==> src/rtl/alu_seq_unit.sv <==
// Execute-stage ALU with valid/ready handshake, Z/N/C condition codes and an interrupt flag shadow.
// Define ALU_BARREL_SHIFT_EN for single-cycle barrel shifts; otherwise shifts go one bit per cycle.
module alu_seq_unit #(
    parameter int unsigned WIDTH = 16,
    parameter int unsigned SHW   = $clog2(WIDTH)
) (
    input  logic             clk,
    input  logic             rst,
    input  logic             in_valid,
    output logic             in_ready,
    input  logic [4:0]       op,
    input  logic [WIDTH-1:0] rs,
    input  logic [WIDTH-1:0] rd,
    input  logic [WIDTH-1:0] inport,
    output logic             out_valid,
    input  logic             out_ready,
    output logic [WIDTH-1:0] result,
    output logic [2:0]       ccr,
    output logic             jump_taken,
    output logic             busy
);
    typedef enum logic [0:0] {StIdle, StShift} state_e;

    localparam logic [4:0] OpNot  = 5'd1,  OpSetc = 5'd2,  OpClrc = 5'd3,  OpInc = 5'd4;
    localparam logic [4:0] OpDec  = 5'd5,  OpOut  = 5'd6,  OpIn   = 5'd7,  OpMov = 5'd8;
    localparam logic [4:0] OpAdd  = 5'd9,  OpSub  = 5'd10, OpAnd  = 5'd11, OpOr  = 5'd12;
    localparam logic [4:0] OpShl  = 5'd13, OpShr  = 5'd14, OpPush = 5'd15, OpLdm = 5'd17;
    localparam logic [4:0] OpLdd  = 5'd18, OpStd  = 5'd19, OpJz   = 5'd20, OpJn  = 5'd21;
    localparam logic [4:0] OpJc   = 5'd22, OpRti  = 5'd26, OpInt  = 5'd28;

    state_e           state_q, state_d;
    logic [WIDTH-1:0] result_q, result_d;
    logic             out_valid_q, out_valid_d;
    logic             jump_q, jump_d;
    logic [2:0]       ccr_q, ccr_d;
    logic [2:0]       shadow_q, shadow_d;
    logic [WIDTH-1:0] work_q, work_d;
    logic [SHW-1:0]   cnt_q, cnt_d;
    logic             dir_q, dir_d;

`ifdef ALU_BARREL_SHIFT_EN
    localparam bit BarrelEn = 1'b1;
    assign busy = 1'b0;
`else
    localparam bit BarrelEn = 1'b0;
    assign busy = (state_q == StShift);
`endif

    logic [SHW-1:0] amt;
    logic [WIDTH:0] add_ext, sub_ext, inc_ext, shl_ext, shr_ext;

    assign amt     = rd[SHW-1:0];
    assign add_ext = {1'b0, rs} + {1'b0, rd};
    assign sub_ext = {1'b0, rs} - {1'b0, rd};
    assign inc_ext = {1'b0, rd} + {{WIDTH{1'b0}}, 1'b1};
    // Extra bit on each side catches the last bit shifted out, which becomes C.
    assign shl_ext = {1'b0, rs} << amt;
    assign shr_ext = {rs, 1'b0} >> amt;

    logic [WIDTH-1:0] alu_res;
    logic [2:0]       alu_ccr, alu_shadow;
    logic             alu_jmp, upd_zn, upd_c, c_val, start_shift;

    always_comb begin
        alu_res     = '0;
        alu_ccr     = ccr_q;
        alu_shadow  = shadow_q;
        alu_jmp     = 1'b0;
        upd_zn      = 1'b0;
        upd_c       = 1'b0;
        c_val       = 1'b0;
        start_shift = 1'b0;
        case (op)
            OpNot:  begin alu_res = ~rd; upd_zn = 1'b1; end
            OpSetc: begin upd_c = 1'b1; c_val = 1'b1; end
            OpClrc: begin upd_c = 1'b1; c_val = 1'b0; end
            OpInc:  begin alu_res = inc_ext[WIDTH-1:0]; upd_zn = 1'b1; upd_c = 1'b1;
                          c_val = inc_ext[WIDTH]; end
            OpDec:  begin alu_res = rd - {{(WIDTH-1){1'b0}}, 1'b1}; upd_zn = 1'b1; upd_c = 1'b1;
                          c_val = (rd == '0); end
            OpOut, OpPush, OpLdm: alu_res = rd;
            OpIn:   alu_res = inport;
            OpMov, OpLdd, OpStd: alu_res = rs;
            OpAdd:  begin alu_res = add_ext[WIDTH-1:0]; upd_zn = 1'b1; upd_c = 1'b1;
                          c_val = add_ext[WIDTH]; end
            OpSub:  begin alu_res = sub_ext[WIDTH-1:0]; upd_zn = 1'b1; upd_c = 1'b1;
                          c_val = sub_ext[WIDTH]; end
            OpAnd:  begin alu_res = rs & rd; upd_zn = 1'b1; end
            OpOr:   begin alu_res = rs | rd; upd_zn = 1'b1; end
            OpShl, OpShr: begin
                alu_res = rs;
                if (amt != '0) begin
                    if (BarrelEn) begin
                        alu_res = (op == OpShl) ? shl_ext[WIDTH-1:0] : shr_ext[WIDTH:1];
                        c_val   = (op == OpShl) ? shl_ext[WIDTH] : shr_ext[0];
                        upd_zn  = 1'b1;
                        upd_c   = 1'b1;
                    end else begin
                        start_shift = 1'b1;
                    end
                end
            end
            OpJz:   begin alu_res = rd; alu_jmp = ccr_q[0]; alu_ccr[0] = 1'b0; end
            OpJn:   begin alu_res = rd; alu_jmp = ccr_q[1]; alu_ccr[1] = 1'b0; end
            OpJc:   begin alu_res = rd; alu_jmp = ccr_q[2]; alu_ccr[2] = 1'b0; end
            OpInt:  alu_shadow = ccr_q;
            OpRti:  alu_ccr = shadow_q;
            default: alu_res = '0;
        endcase
        if (upd_zn) begin
            alu_ccr[0] = (alu_res == '0);
            alu_ccr[1] = alu_res[WIDTH-1];
        end
        if (upd_c) alu_ccr[2] = c_val;
    end

    logic [WIDTH-1:0] step_val;
    logic             step_c;

    assign step_val = dir_q ? (work_q >> 1) : (work_q << 1);
    assign step_c   = dir_q ? work_q[0] : work_q[WIDTH-1];
    assign in_ready = (state_q == StIdle) && (!out_valid_q || out_ready);

    always_comb begin
        state_d     = state_q;
        result_d    = result_q;
        out_valid_d = out_valid_q;
        jump_d      = jump_q;
        ccr_d       = ccr_q;
        shadow_d    = shadow_q;
        work_d      = work_q;
        cnt_d       = cnt_q;
        dir_d       = dir_q;
        if (out_valid_q && out_ready) begin
            out_valid_d = 1'b0;
            jump_d      = 1'b0;
        end
        unique case (state_q)
            StIdle: begin
                if (in_valid && in_ready) begin
                    if (start_shift) begin
                        state_d = StShift;
                        work_d  = rs;
                        cnt_d   = amt;
                        dir_d   = (op == OpShr);
                    end else begin
                        result_d    = alu_res;
                        ccr_d       = alu_ccr;
                        shadow_d    = alu_shadow;
                        jump_d      = alu_jmp;
                        out_valid_d = 1'b1;
                    end
                end
            end
            StShift: begin
                work_d = step_val;
                cnt_d  = cnt_q - SHW'(1);
                // Last step commits result and all three flags together.
                if (cnt_q == SHW'(1)) begin
                    state_d     = StIdle;
                    result_d    = step_val;
                    ccr_d       = {step_c, step_val[WIDTH-1], step_val == '0};
                    jump_d      = 1'b0;
                    out_valid_d = 1'b1;
                end
            end
            default: state_d = StIdle;
        endcase
    end

    always_ff @(posedge clk) begin
        if (rst) begin
            state_q     <= StIdle;
            result_q    <= '0;
            out_valid_q <= 1'b0;
            jump_q      <= 1'b0;
            ccr_q       <= 3'b000;
            shadow_q    <= 3'b000;
            work_q      <= '0;
            cnt_q       <= '0;
            dir_q       <= 1'b0;
        end else begin
            state_q     <= state_d;
            result_q    <= result_d;
            out_valid_q <= out_valid_d;
            jump_q      <= jump_d;
            ccr_q       <= ccr_d;
            shadow_q    <= shadow_d;
            work_q      <= work_d;
            cnt_q       <= cnt_d;
            dir_q       <= dir_d;
        end
    end

    assign result     = result_q;
    assign out_valid  = out_valid_q;
    assign jump_taken = jump_q;
    assign ccr        = ccr_q;
endmodule

==> config.mk <==
export PLATFORM = ihp-sg13g2
export DESIGN_NAME = alu_seq_unit
export DESIGN_NICKNAME = d
export VERILOG_FILES = /design/src/rtl/alu_seq_unit.sv
export SDC_FILE = /design/constraint.sdc
export NUM_CORES = 1
export LEC_CHECK = 0
export ABC_AREA = 1
export BUFFER_PORTS_ARGS = -buffer_cell sg13g2_buf_2
export CAP_MARGIN = 0
export CORE_MARGIN = 35
export CORE_UTILIZATION = 55
export CTS_CLUSTER_SIZE = 6
export DETAILED_ROUTE_END_ITERATION = 16
export PLACE_DENSITY = 0.9
export SLEW_MARGIN = 20
export SYNTH_ARGS = -nofsm -noshare
export SYNTH_HDL_FRONTEND = slang
export SYNTH_SLANG_ARGS = --single-unit
==> constraint.sdc <==
create_clock -name clk -period 1.9 [get_ports clk]
set_input_delay 0.095 -clock clk [delete_from_list [all_inputs] [get_ports clk]]
set_output_delay 0.095 -clock clk [all_outputs]
set_load 0.005 [all_outputs]
==> results of run 1 <==
-- area by class of cell --
type | instances | share of cell area (%)
inverter | 122 | 5.82
timing repair buffer | 359 | 22.9
clock inverter | 2 | 0.0830
multi-input combinational | 715 | 50.5
tie | 46 | 2.54
clock buffer | 9 | 0.996
sequential | 46 | 17.2
-- what timing repair did --
item                                    CTS  global route
endpoints found under the setup margin    2             9
hold buffers                              0             0
pin swaps                                11            48
resized for setup                        13            54
cloned                                    0             0
setup buffers                            27            28
-- where the power goes --
| part | internal [mW] | switching (mW) | total (mW) |
|---|---|---|---|
| clock | 0.177 | 0.211 | 0.389 |
| sequential | 1.37 | 0.0199 | 1.39 |
| combinational | 0.333 | 0.472 | 0.805 |
| total | 1.88 | 0.702 | 2.58 |
-- worst max-delay path, stage by stage --
cell and delay (ps):
buf_2 80, inv_4 40, nor2_2 40, nand2_2 40, inv_2 50, o21ai_1 170
nand2_2 120, inv_2 60, buf_8 80, nand2_2 50, a221oi_1 130, nand4_1 150
buf_1 120, nor4_2 170, nand2_1 110, nor3_2 120, nand3b_1 140, nor3_2 120
nand2_2 80, nor2_2 80, nand2_2 60, nor2_2 60, nor2b_2 40, nor2b_2 50
-- cell families (layout without fill, tap and decap cells) --
family,count (synthesis),after routing,synth area share [%]
xor+xnor,6,6,0.868
other cells,1,46,0.0723
flops,46,46,22.4
compound gates,226,226,21.8
simple gates,483,483,41.5
buf+inv,168,492,13.4
-- state kept, by name, summed over array words and instances (netlist names) --
name,cells
busy,1
ccr,3
cnt_q,4
dir_q,1
jump_taken,1
out_valid,1
result,16
shadow_q,3
work_q,16
-- stage by stage --
stage,utilization (%),setup slack [ps],std cells,cell area (sq um),hold slack [ps]
final,73.5,-214,1299,13100,77.2
after detailed placement,68.4,-397,1236,12200,296
after CTS,70.5,-8.24,1273,12600,48.3
after global routing,73.5,-254,1299,13100,58.9
after floorplan,-,0.506,975,10400,209
after global placement,68.4,-369,1236,12200,290
-- layer usage --
layer / global-route usage [%] / vias to the layer above / share of wire, %
Metal5: 0 / - / 0.15
Metal4: 0.546 / 5 / 13
Metal3: 13.3 / 619 / 39
Metal2: 23.2 / 3533 / 48
Metal1: - / 3808 / -
-- cell usage in the layout, fill, tap and decap left out, types with 9 or more instances in the layout --
cell type  instances
buf_2             85
nand3_1           67
a22oi_1           18
o21ai_1           91
a221oi_1          15
tiehi             46
inv_2             43
nor2_2            30
dfrbpq_1          46
nor2_1           105
buf_4             11
nor3_2             9
nand4_1           18
buf_1            262
a21oi_1           94
nand2_2           55
inv_1             77
nand2b_1          25
nand2_1          128
-- worst max path at each step --
stage | slack [ps] | cells after the start | startpoint | end
final | -210 | 24 | op[0] | ccr[0]
after global routing | -250 | 24 | op[2] | ccr[0]
after CTS | -8 | 31 | rd[1] | ccr[0]
after detailed placement | -400 | 23 | op[0] | ccr[0]
after global placement | -370 | 21 | op[4] | ccr[0]
after floorplan | 0.5 | 29 | rd[0] | ccr[0]
==> flow_summary.toml, run 1 <==
[status]
outcome = "finished, violations left"
violations = "negative setup slack"

[pwr]
p_leak_nw = 376
cellPowerDensity_nw_per_um2 = 197
fin_total_pwr_mw = 2.58
ir_drop_uv = 4050

[drt]
drc = 0
viasPerCell = 6.13
metal4_length_mm = 4.02
metal3_length_mm = 12.2
dr.pass1.iters = 5
wl_mm = 31.2
num_vias = 7965
ant_nets = 0
wl_per_cell_um = 24.0
drt-metal2-wl_mm = 14.9
initialDrtViolationCount = 676

[placement]
gp_congestion = 0.508
io_buffer_count = 79
hpwl_mm = 24.2

[floorplan]
die_w_um = 205
rows = 35
die_h_um = 205
tap_cells = 0
start_util_pct = 56.3
die_area_sq_um = 42100
core_area_sq_um = 17800
ios = 80

[cts]
cts.clk_slew.worst_paths_ps = 50
clock_latency_ps = 230
tritoncts = "done"
clkSinkCount = 46
cts-root-buf = "buf_4"
cts_buffers = 9
h-tree-depth = 3
clockBufferDepth = 2

[worst_setup_path]
worstReg2RegEnd = "ccr[0]"
cp_max_fo = 4
ff2ff_path_depth = 14
endpoint_kind = "register"
worstReg2RegStart = "busy"
crit_path_start_kind = "input port"
required_ps = 2010
critPathKind = "input port to register"
reg2reg_setup_slack_ps = 160
arrival_ps = 2230

[synth]
synthTopCellsByArea = "dfrbpq_1 (22%), nand2_1 (11%), a21oi_1 (8.8%)"
yosys.area.top_type = "dfrbpq_1"
synthCells = 930
synthTopCellsByCount = "nand2_1 (148), nor2_1 (115), a21oi_1 (97)"
synth_top_flop_cell = "dfrbpq_1"
yosysMostFrequentCell = "nand2_1"
ys_types = 37
ys_warn_count = 1
netlist.area_leader.share_pct = 22.4
ys_ff_latch = 46
syn-cell-area_sq_um = 10000
synth_area_per_cell_sq_um = 10.8
ys_seq_area_share_pct = 22.4

[sta]
grt_setup_unrepaired = "true"
setup_violations = 7
worstMarginPinSlew_ps = 559
finalCriticalPeriod_ps = 2110
drv_fanout = 0
clock-skew-final_ps = 6.03
fmax_ghz = 0.473
slew_headroom_pct = 77.7
tns_ps = -592
fin_crit_sh_pct = 111
hold_violations = 0
setup_ws_ps = -214
final_max_slew_viol_count = 0

[global_routing]
grt_max_degree = 9
globalRouteTotalUtil_pct = 8.99
overflow = 0
grt_first_pass_wirelength_mm = 45.2
grt_pass1_vias = 7079
antenna_found_initial = 0

[run]
maxCapViolations = 0

[final_layout]
nNetsFinal = 1356
synthToLayoutAreaGrowth_pct = 30.7
drive_gt1_share_pct = 20.2
seq_area_sq_um = 2250
multi_input_area_sq_um = 6620
fillers = 869
antenna_cells = 0

[min_path]
hold_start = "rst"
hp-class = "input port to register"
min_to = "dir_q"
holdPathStages = 2
Power figures use the tool's default switching activity.
==> inputs of run 2 (changes only) <==
ABC_AREA = not set   (was 1)
PLACE_DENSITY = 0.89   (was 0.9)
==> run 2 against run 1 <==
Net effect:
- the flow now finishes without violations
- critical endpoint unchanged
- worst hold slack better by 81 ps
- largest cell class unchanged
- power rose by 17%
- sequential power hardly changed
- first-iteration DRC count rose by 63%
- synthesized cell count grew 14%
- highest routed layer unchanged
==> flow_summary.toml, run 2 <==
[floorplan]
ios = 80
die_w_um = 219
tap_cells = 0
core_area_sq_um = 21400
start_util_pct = 57.0
die_h_um = 219
rows = 38
die_area_sq_um = 47900

[drt]
wl_mm = 37.3
dr.pass1.iters = 7
initialDrtViolationCount = 1105
ant_nets = 0
drc = 0
viasPerCell = 6.81
num_vias = 9453
wl_per_cell_um = 26.9

[global_routing]
antenna_found_initial = 0
grt_pass1_vias = 8569
globalRouteTotalUtil_pct = 9.84
overflow = 0
grt_first_pass_wirelength_mm = 56.6
grt_max_degree = 9

[final_layout]
final_cell_mix = "buf_1 (256), nand2_1 (117), o21ai_1 (113), buf_2 (113), a21oi_1 (82)"
drive_gt1_share_pct = 11.5
final_common_cell = "buf_1"
synthToLayoutAreaGrowth_pct = 22.1
fillers = 1068
nNetsFinal = 1446
antenna_cells = 0
fin_area_sq_um = 14900
fin_util_pct = 69.6

[pwr]
seq_power_share_pct = 46.4
p_sw_share_pct = 28.5
ir_drop_uv = 2540
p_leak_nw = 495
cellPowerDensity_nw_per_um2 = 203
internal_power_mw = 2.15
switchingPower_mw = 0.859
p_comb_share_pct = 33.7
power_frac_clock_pct = 19.9

[worst_setup_path]
crit_path_start_kind = "input port"
arrival_ps = 1920
worstReg2RegEnd = "ccr[0]"
required_ps = 1950
reg2reg_setup_slack_ps = 140
worstReg2RegStart = "cnt_q[0]"
ff2ff_path_depth = 11
critPathKind = "input port to register"
cp_max_fo = 8
endpoint_kind = "register"

[cts]
cts_buffers = 9
h-tree-depth = 3
cts-root-buf = "buf_8"
clockBufferDepth = 2
clkSinkCount = 46
clock_latency_ps = 180
hold_buffers = 0
tritoncts = "done"
cts.clk_slew.worst_paths_ps = 30

[sta]
finalCriticalPeriod_ps = 1870
holdWs_ps = 159
fmax_ghz = 0.535
final_max_slew_viol_count = 0
hold_violations = 0
slew_headroom_pct = 85.1
grt_setup_unrepaired = "true"
fin_crit_sh_pct = 98.4
drv_fanout = 0
worstMarginPinSlew_ps = 373
clock-skew-final_ps = 7.07
setup_violations = 0

[run]
maxCapViolations = 0

[synth]
synthCells = 1062
synthTopCellsByArea = "dfrbpq_1 (18%), o21ai_1 (8.4%), nand2_1 (7.0%)"
synth_top_flop_cell = "dfrbpq_1"
syn-cell-area_sq_um = 12200
ys_types = 35
yosys.area.top_type = "dfrbpq_1"
ys_seq_area_share_pct = 18.5
netlist.area_leader.share_pct = 18.5
synthTopCellsByCount = "nand2_1 (118), o21ai_1 (113), a21oi_1 (84)"
ys_ff_latch = 46
yosysMostFrequentCell = "nand2_1"
ys_warn_count = 1
synth_area_per_cell_sq_um = 11.5

[placement]
dpl-instance-area_sq_um = 14400
hpwl_mm = 30.9
gp_congestion = 0.521
io_buffer_count = 79

[status]
outcome = "finished clean"

[min_path]
hold_start = "out_ready"
min_to = "out_valid"
holdPathStages = 3
hp-class = "input port to register"
## run 2: changes by cell type after synthesis, moves of 22 or more
cell,previous run,this run
inv_1,85,42
buf_1,24,60
a221oi_1,15,50
nand2_2,35,0
nor2_1,115,80
inv_2,35,1
and2_1,4,35
nand2_1,148,118
mux2_1,0,27
nor3_1,13,40
buf_2,2,27
nand2b_1,26,51
nor2b_1,5,30
o21ai_1,91,113
## run 2: cells by family (layout without fill, tap and decap cells)
kind of cell | Yosys count | in the layout | synth area share [%]
buffers and inverters | 156 | 438 | 11.2
AND/OR/NAND/NOR | 513 | 513 | 38.0
XOR/XNOR | 21 | 21 | 2.50
AO/OA/AOI/OAI | 297 | 297 | 25.4
other | 1 | 46 | 0.0596
flip-flops | 46 | 46 | 18.5
multiplexers | 28 | 28 | 4.33
## run 2: power by group through the flow
stage	Combinational, mW	Clock, mW	Sequential (mW)
finish	1.01	0.600	1.40
global route	1.10	0.640	1.40
CTS	0.956	0.598	1.40
detailed placement	0.948	0	1.41
global placement	0.918	0	1.41
floorplan	0.616	0	1.40
## run 2: routing by layer
metal / share of wire [%] / routed length [um] / track usage, % / vias to the layer above
Metal1: - / - / - / 4404
Metal3: 42 / 15600 / 15.1 / 852
Metal4: 13 / 4980 / 1.11 / 38
Metal5: 0.73 / 271 / 0 / -
Metal2: 44 / 16400 / 24.2 / 4159
## run 2: metrics by stage
step                      std cells  worst slack, ps  power, mW  setup TNS [ps]
after global placement         1368             -108       2.33            -652
after detailed placement       1368             -201       2.36           -1480
after floorplan                1107             74.6       2.02               0
after global routing           1389            -86.0       3.14            -121
after CTS                      1379             11.7       2.95               0
final                          1389             30.5       3.01               0
## run 2: cell type report
class	instances	area [sq um]	share of cell area, %
inverters	43	236	1.59
clock inverters	2	10.9	0.0732
multi-input cells	859	8630	58.0
flip-flops and latches	46	2250	15.1
clock buffers	9	212	1.43
tie cells	46	334	2.24
repair buffers	384	3200	21.5
## run 2: how the worst max path moves through the flow
stage                     startpoint          to  slack (ps)  depth (start not counted)
after floorplan                rd[4]      ccr[0]          70                         13
after global placement         rd[1]  result[13]        -110                         12
after detailed placement       rd[1]  result[15]        -200                         13
after CTS                      rd[1]  result[13]          10                         12
after global routing           rs[2]   result[8]         -90                         13
final                          rd[2]      ccr[0]          30                         12
## run 2: critical path: stages
cell      delay [ps]
buf_8             70
or4_1            310
buf_1            120
nor4_2           190
and2_2           200
and2_1           100
nand4_1          110
a221oi_1         180
nand4_1          170
buf_1            110
or4_1            190
o21ai_1           80
## run 2: repair_timing
| item | 4_1_cts | 5_1_grt |
|---|---|---|
| resized for setup | 1 | 29 |
| hold endpoints to repair | 0 | 0 |
| endpoints found under the setup margin | 2 | 13 |
| pin swaps | 2 | 22 |
| setup buffers | 0 | 10 |
==> inputs of run 3 (changes only) <==
--- a/config.mk
+++ b/config.mk
@@ -10,4 +10,5 @@
 export CORE_MARGIN = 35
 export CORE_UTILIZATION = 55
+export CTS_CLUSTER_DIAMETER = 80
 export CTS_CLUSTER_SIZE = 6
 export DETAILED_ROUTE_END_ITERATION = 16
==> constraint.sdc (replaced) <==
create_clock -name clk -period 1.9 [get_ports clk]
set_input_delay 0.38 -clock clk [delete_from_list [all_inputs] [get_ports clk]]
set_output_delay 0.38 -clock clk [all_outputs]
set_load 0.005 [all_outputs]
==> run 3 against run 2 <==
Net effect:
- the flow now finishes with violations (negative setup slack)
- sequential share of layout area decreased by 1.9 points
- die area did not move
- combinational power is 34% higher
- final cell count up 11%
- utilization increased by 9.8 points
- non-clock buffer count rose by 155
- maximum frequency shrank 28%
- final area rose by 14%
- register-to-register slack got worse by 580 ps
- largest power group unchanged
==> flow_summary.toml, run 3 (synthesis results as in run 2) <==
[worst_setup_path]
required_ps = 1920
cp_cell_sequence = "buf_16, buf_1, or4_1, buf_2, buf_2, nor4_2, buf_1, nand2_1, a22oi_1, nand4_1, a221oi_1, o21ai_1, nor4_2, nand4_1, o21ai_1"
crit_path_start_kind = "input port"
worstReg2RegEnd = "ccr[0]"
worstReg2RegStart = "cnt_q[0]"
slowest_delay_ps = 280
arrival_ps = 2610
endpoint_kind = "register"
cp_max_fo = 5
reg2reg_setup_slack_ps = -440
critPathKind = "input port to register"
cp_slowest_cell = "or4_1"
ff2ff_path_depth = 10

[sta]
slew_headroom_pct = 78.6
clock-skew-final_ps = 7.61
drv_fanout = 0
hold_violations = 0
setup_ws_ps = -690
holdWs_ps = 323
grt_setup_unrepaired = "true"
finalCriticalPeriod_ps = 2590
worstMarginPinSlew_ps = 538
final_max_slew_viol_count = 0
fmax_ghz = 0.386
setup_violations = 29
fin_crit_sh_pct = 136

[drt]
metal4_length_mm = 16.1
drc = 0
wl_mm = 57.6
ant_nets = 0
num_vias = 12500
initialDrtViolationCount = 2396
viasPerCell = 8.09
dr.pass1.iters = 6
drt-metal2-wl_mm = 19.4
metal3_length_mm = 20.5
wl_per_cell_um = 37.3

[final_layout]
drive_gt1_share_pct = 17.8
antenna_cells = 0
synthToLayoutAreaGrowth_pct = 39.2
nNetsFinal = 1601
fillers = 756
final_cell_mix = "buf_1 (348), buf_2 (141), o21ai_1 (113)"
fin_util_pct = 79.4
final_common_cell = "buf_1"

[run]
maxCapViolations = 0

[floorplan]
die_w_um = 219
die_area_sq_um = 47900
rows = 38
ios = 80
start_util_pct = 57.0
core_area_sq_um = 21400
tap_cells = 0
die_h_um = 219

[cts]
clkSinkCount = 46
cts-root-buf = "buf_8"
cts.clk_slew.worst_paths_ps = 40
tritoncts = "done"
clockBufferDepth = 2
cts_buffers = 9
h-tree-depth = 3
clock_latency_ps = 180
hold_buffers = 0

[min_path]
hold_start = "result[6]"
min_to = "result[6]"
hp-class = "register to register"
holdPathStages = 2

[pwr]
p_leak_nw = 439
ir_drop_uv = 4590
cellPowerDensity_nw_per_um2 = 200

[global_routing]
overflow = 0
grt_max_degree = 9
globalRouteTotalUtil_pct = 12.7
grt_pass1_vias = 10200
grt_first_pass_wirelength_mm = 71.6
antenna_found_initial = 0

[status]
violations = "negative setup slack"
outcome = "finished, violations left"

[placement]
io_buffer_count = 79
gp_congestion = 0.554
hpwl_mm = 33.4
[run 3: cell count changes in the layout (fill, tap and decap cells not counted), sizes merged]
cell	change
buf	+155
[run 3: worst max-delay path: cells and delay by family]
kind / cells / cell delay (ps)
buffers and inverters: 5 / 440
and+or+nand+nor: 6 / 1110
AOI/OAI and AO/OA: 4 / 670
[run 3: how the worst max path moves through the flow]
stage | end | cells after the start | slack (ps) | from
global route | ccr[0] | 15 | -620 | rd[3]
floorplan | ccr[0] | 13 | -100 | rd[3]
global placement | ccr[0] | 13 | -320 | rd[1]
detailed placement | ccr[0] | 11 | -450 | rd[1]
CTS | ccr[0] | 13 | -260 | op[1]
finish | ccr[0] | 15 | -690 | rd[3]
[run 3: cell type report]
cell class	count	area, sq um	share of cell area [%]
clock buffers	9	212	1.25
clock inverters	2	10.9	0.0642
inverters	43	241	1.42
multi-input cells	859	8890	52.4
flip-flops and latches	46	2250	13.3
tie cells	46	334	1.97
repair buffers	539	5020	29.6
[run 3: what timing repair did]
item	CTS	global route
pin swaps	61	83
endpoints found under the setup margin	17	36
gates resized for setup	63	104
setup buffers	41	45
[run 3: routing by layer]
| layer | part of all wire (%) | track usage (%) | up-vias |
|---|---|---|---|
| Metal5 | 2.8 | 0.195 | - |
| Metal4 | 28 | 6.18 | 390 |
| Metal3 | 36 | 17.3 | 2047 |
| Metal2 | 34 | 28.9 | 5330 |
| Metal1 | - | - | 4725 |
[run 3: where the power goes]
part	switching [mW]	internal, mW
Clock	0.278	0.352
Sequential	0.0309	1.37
Combinational	0.790	0.563
[run 3: metrics by stage]
step                      instances  TNS [ps]  power (mW)  setup WS, ps  instance area (sq um)
after global placement         1472     -4030        2.38          -316                  15300
after detailed placement       1472     -5630        2.43          -449                  15300
after floorplan                1107      -211        2.03          -102                  12600
after global routing           1544     -6540        3.44          -617                  17000
final                          1544     -6600        3.39          -690                  17000
after CTS                      1512     -1590        3.11          -259                  16100
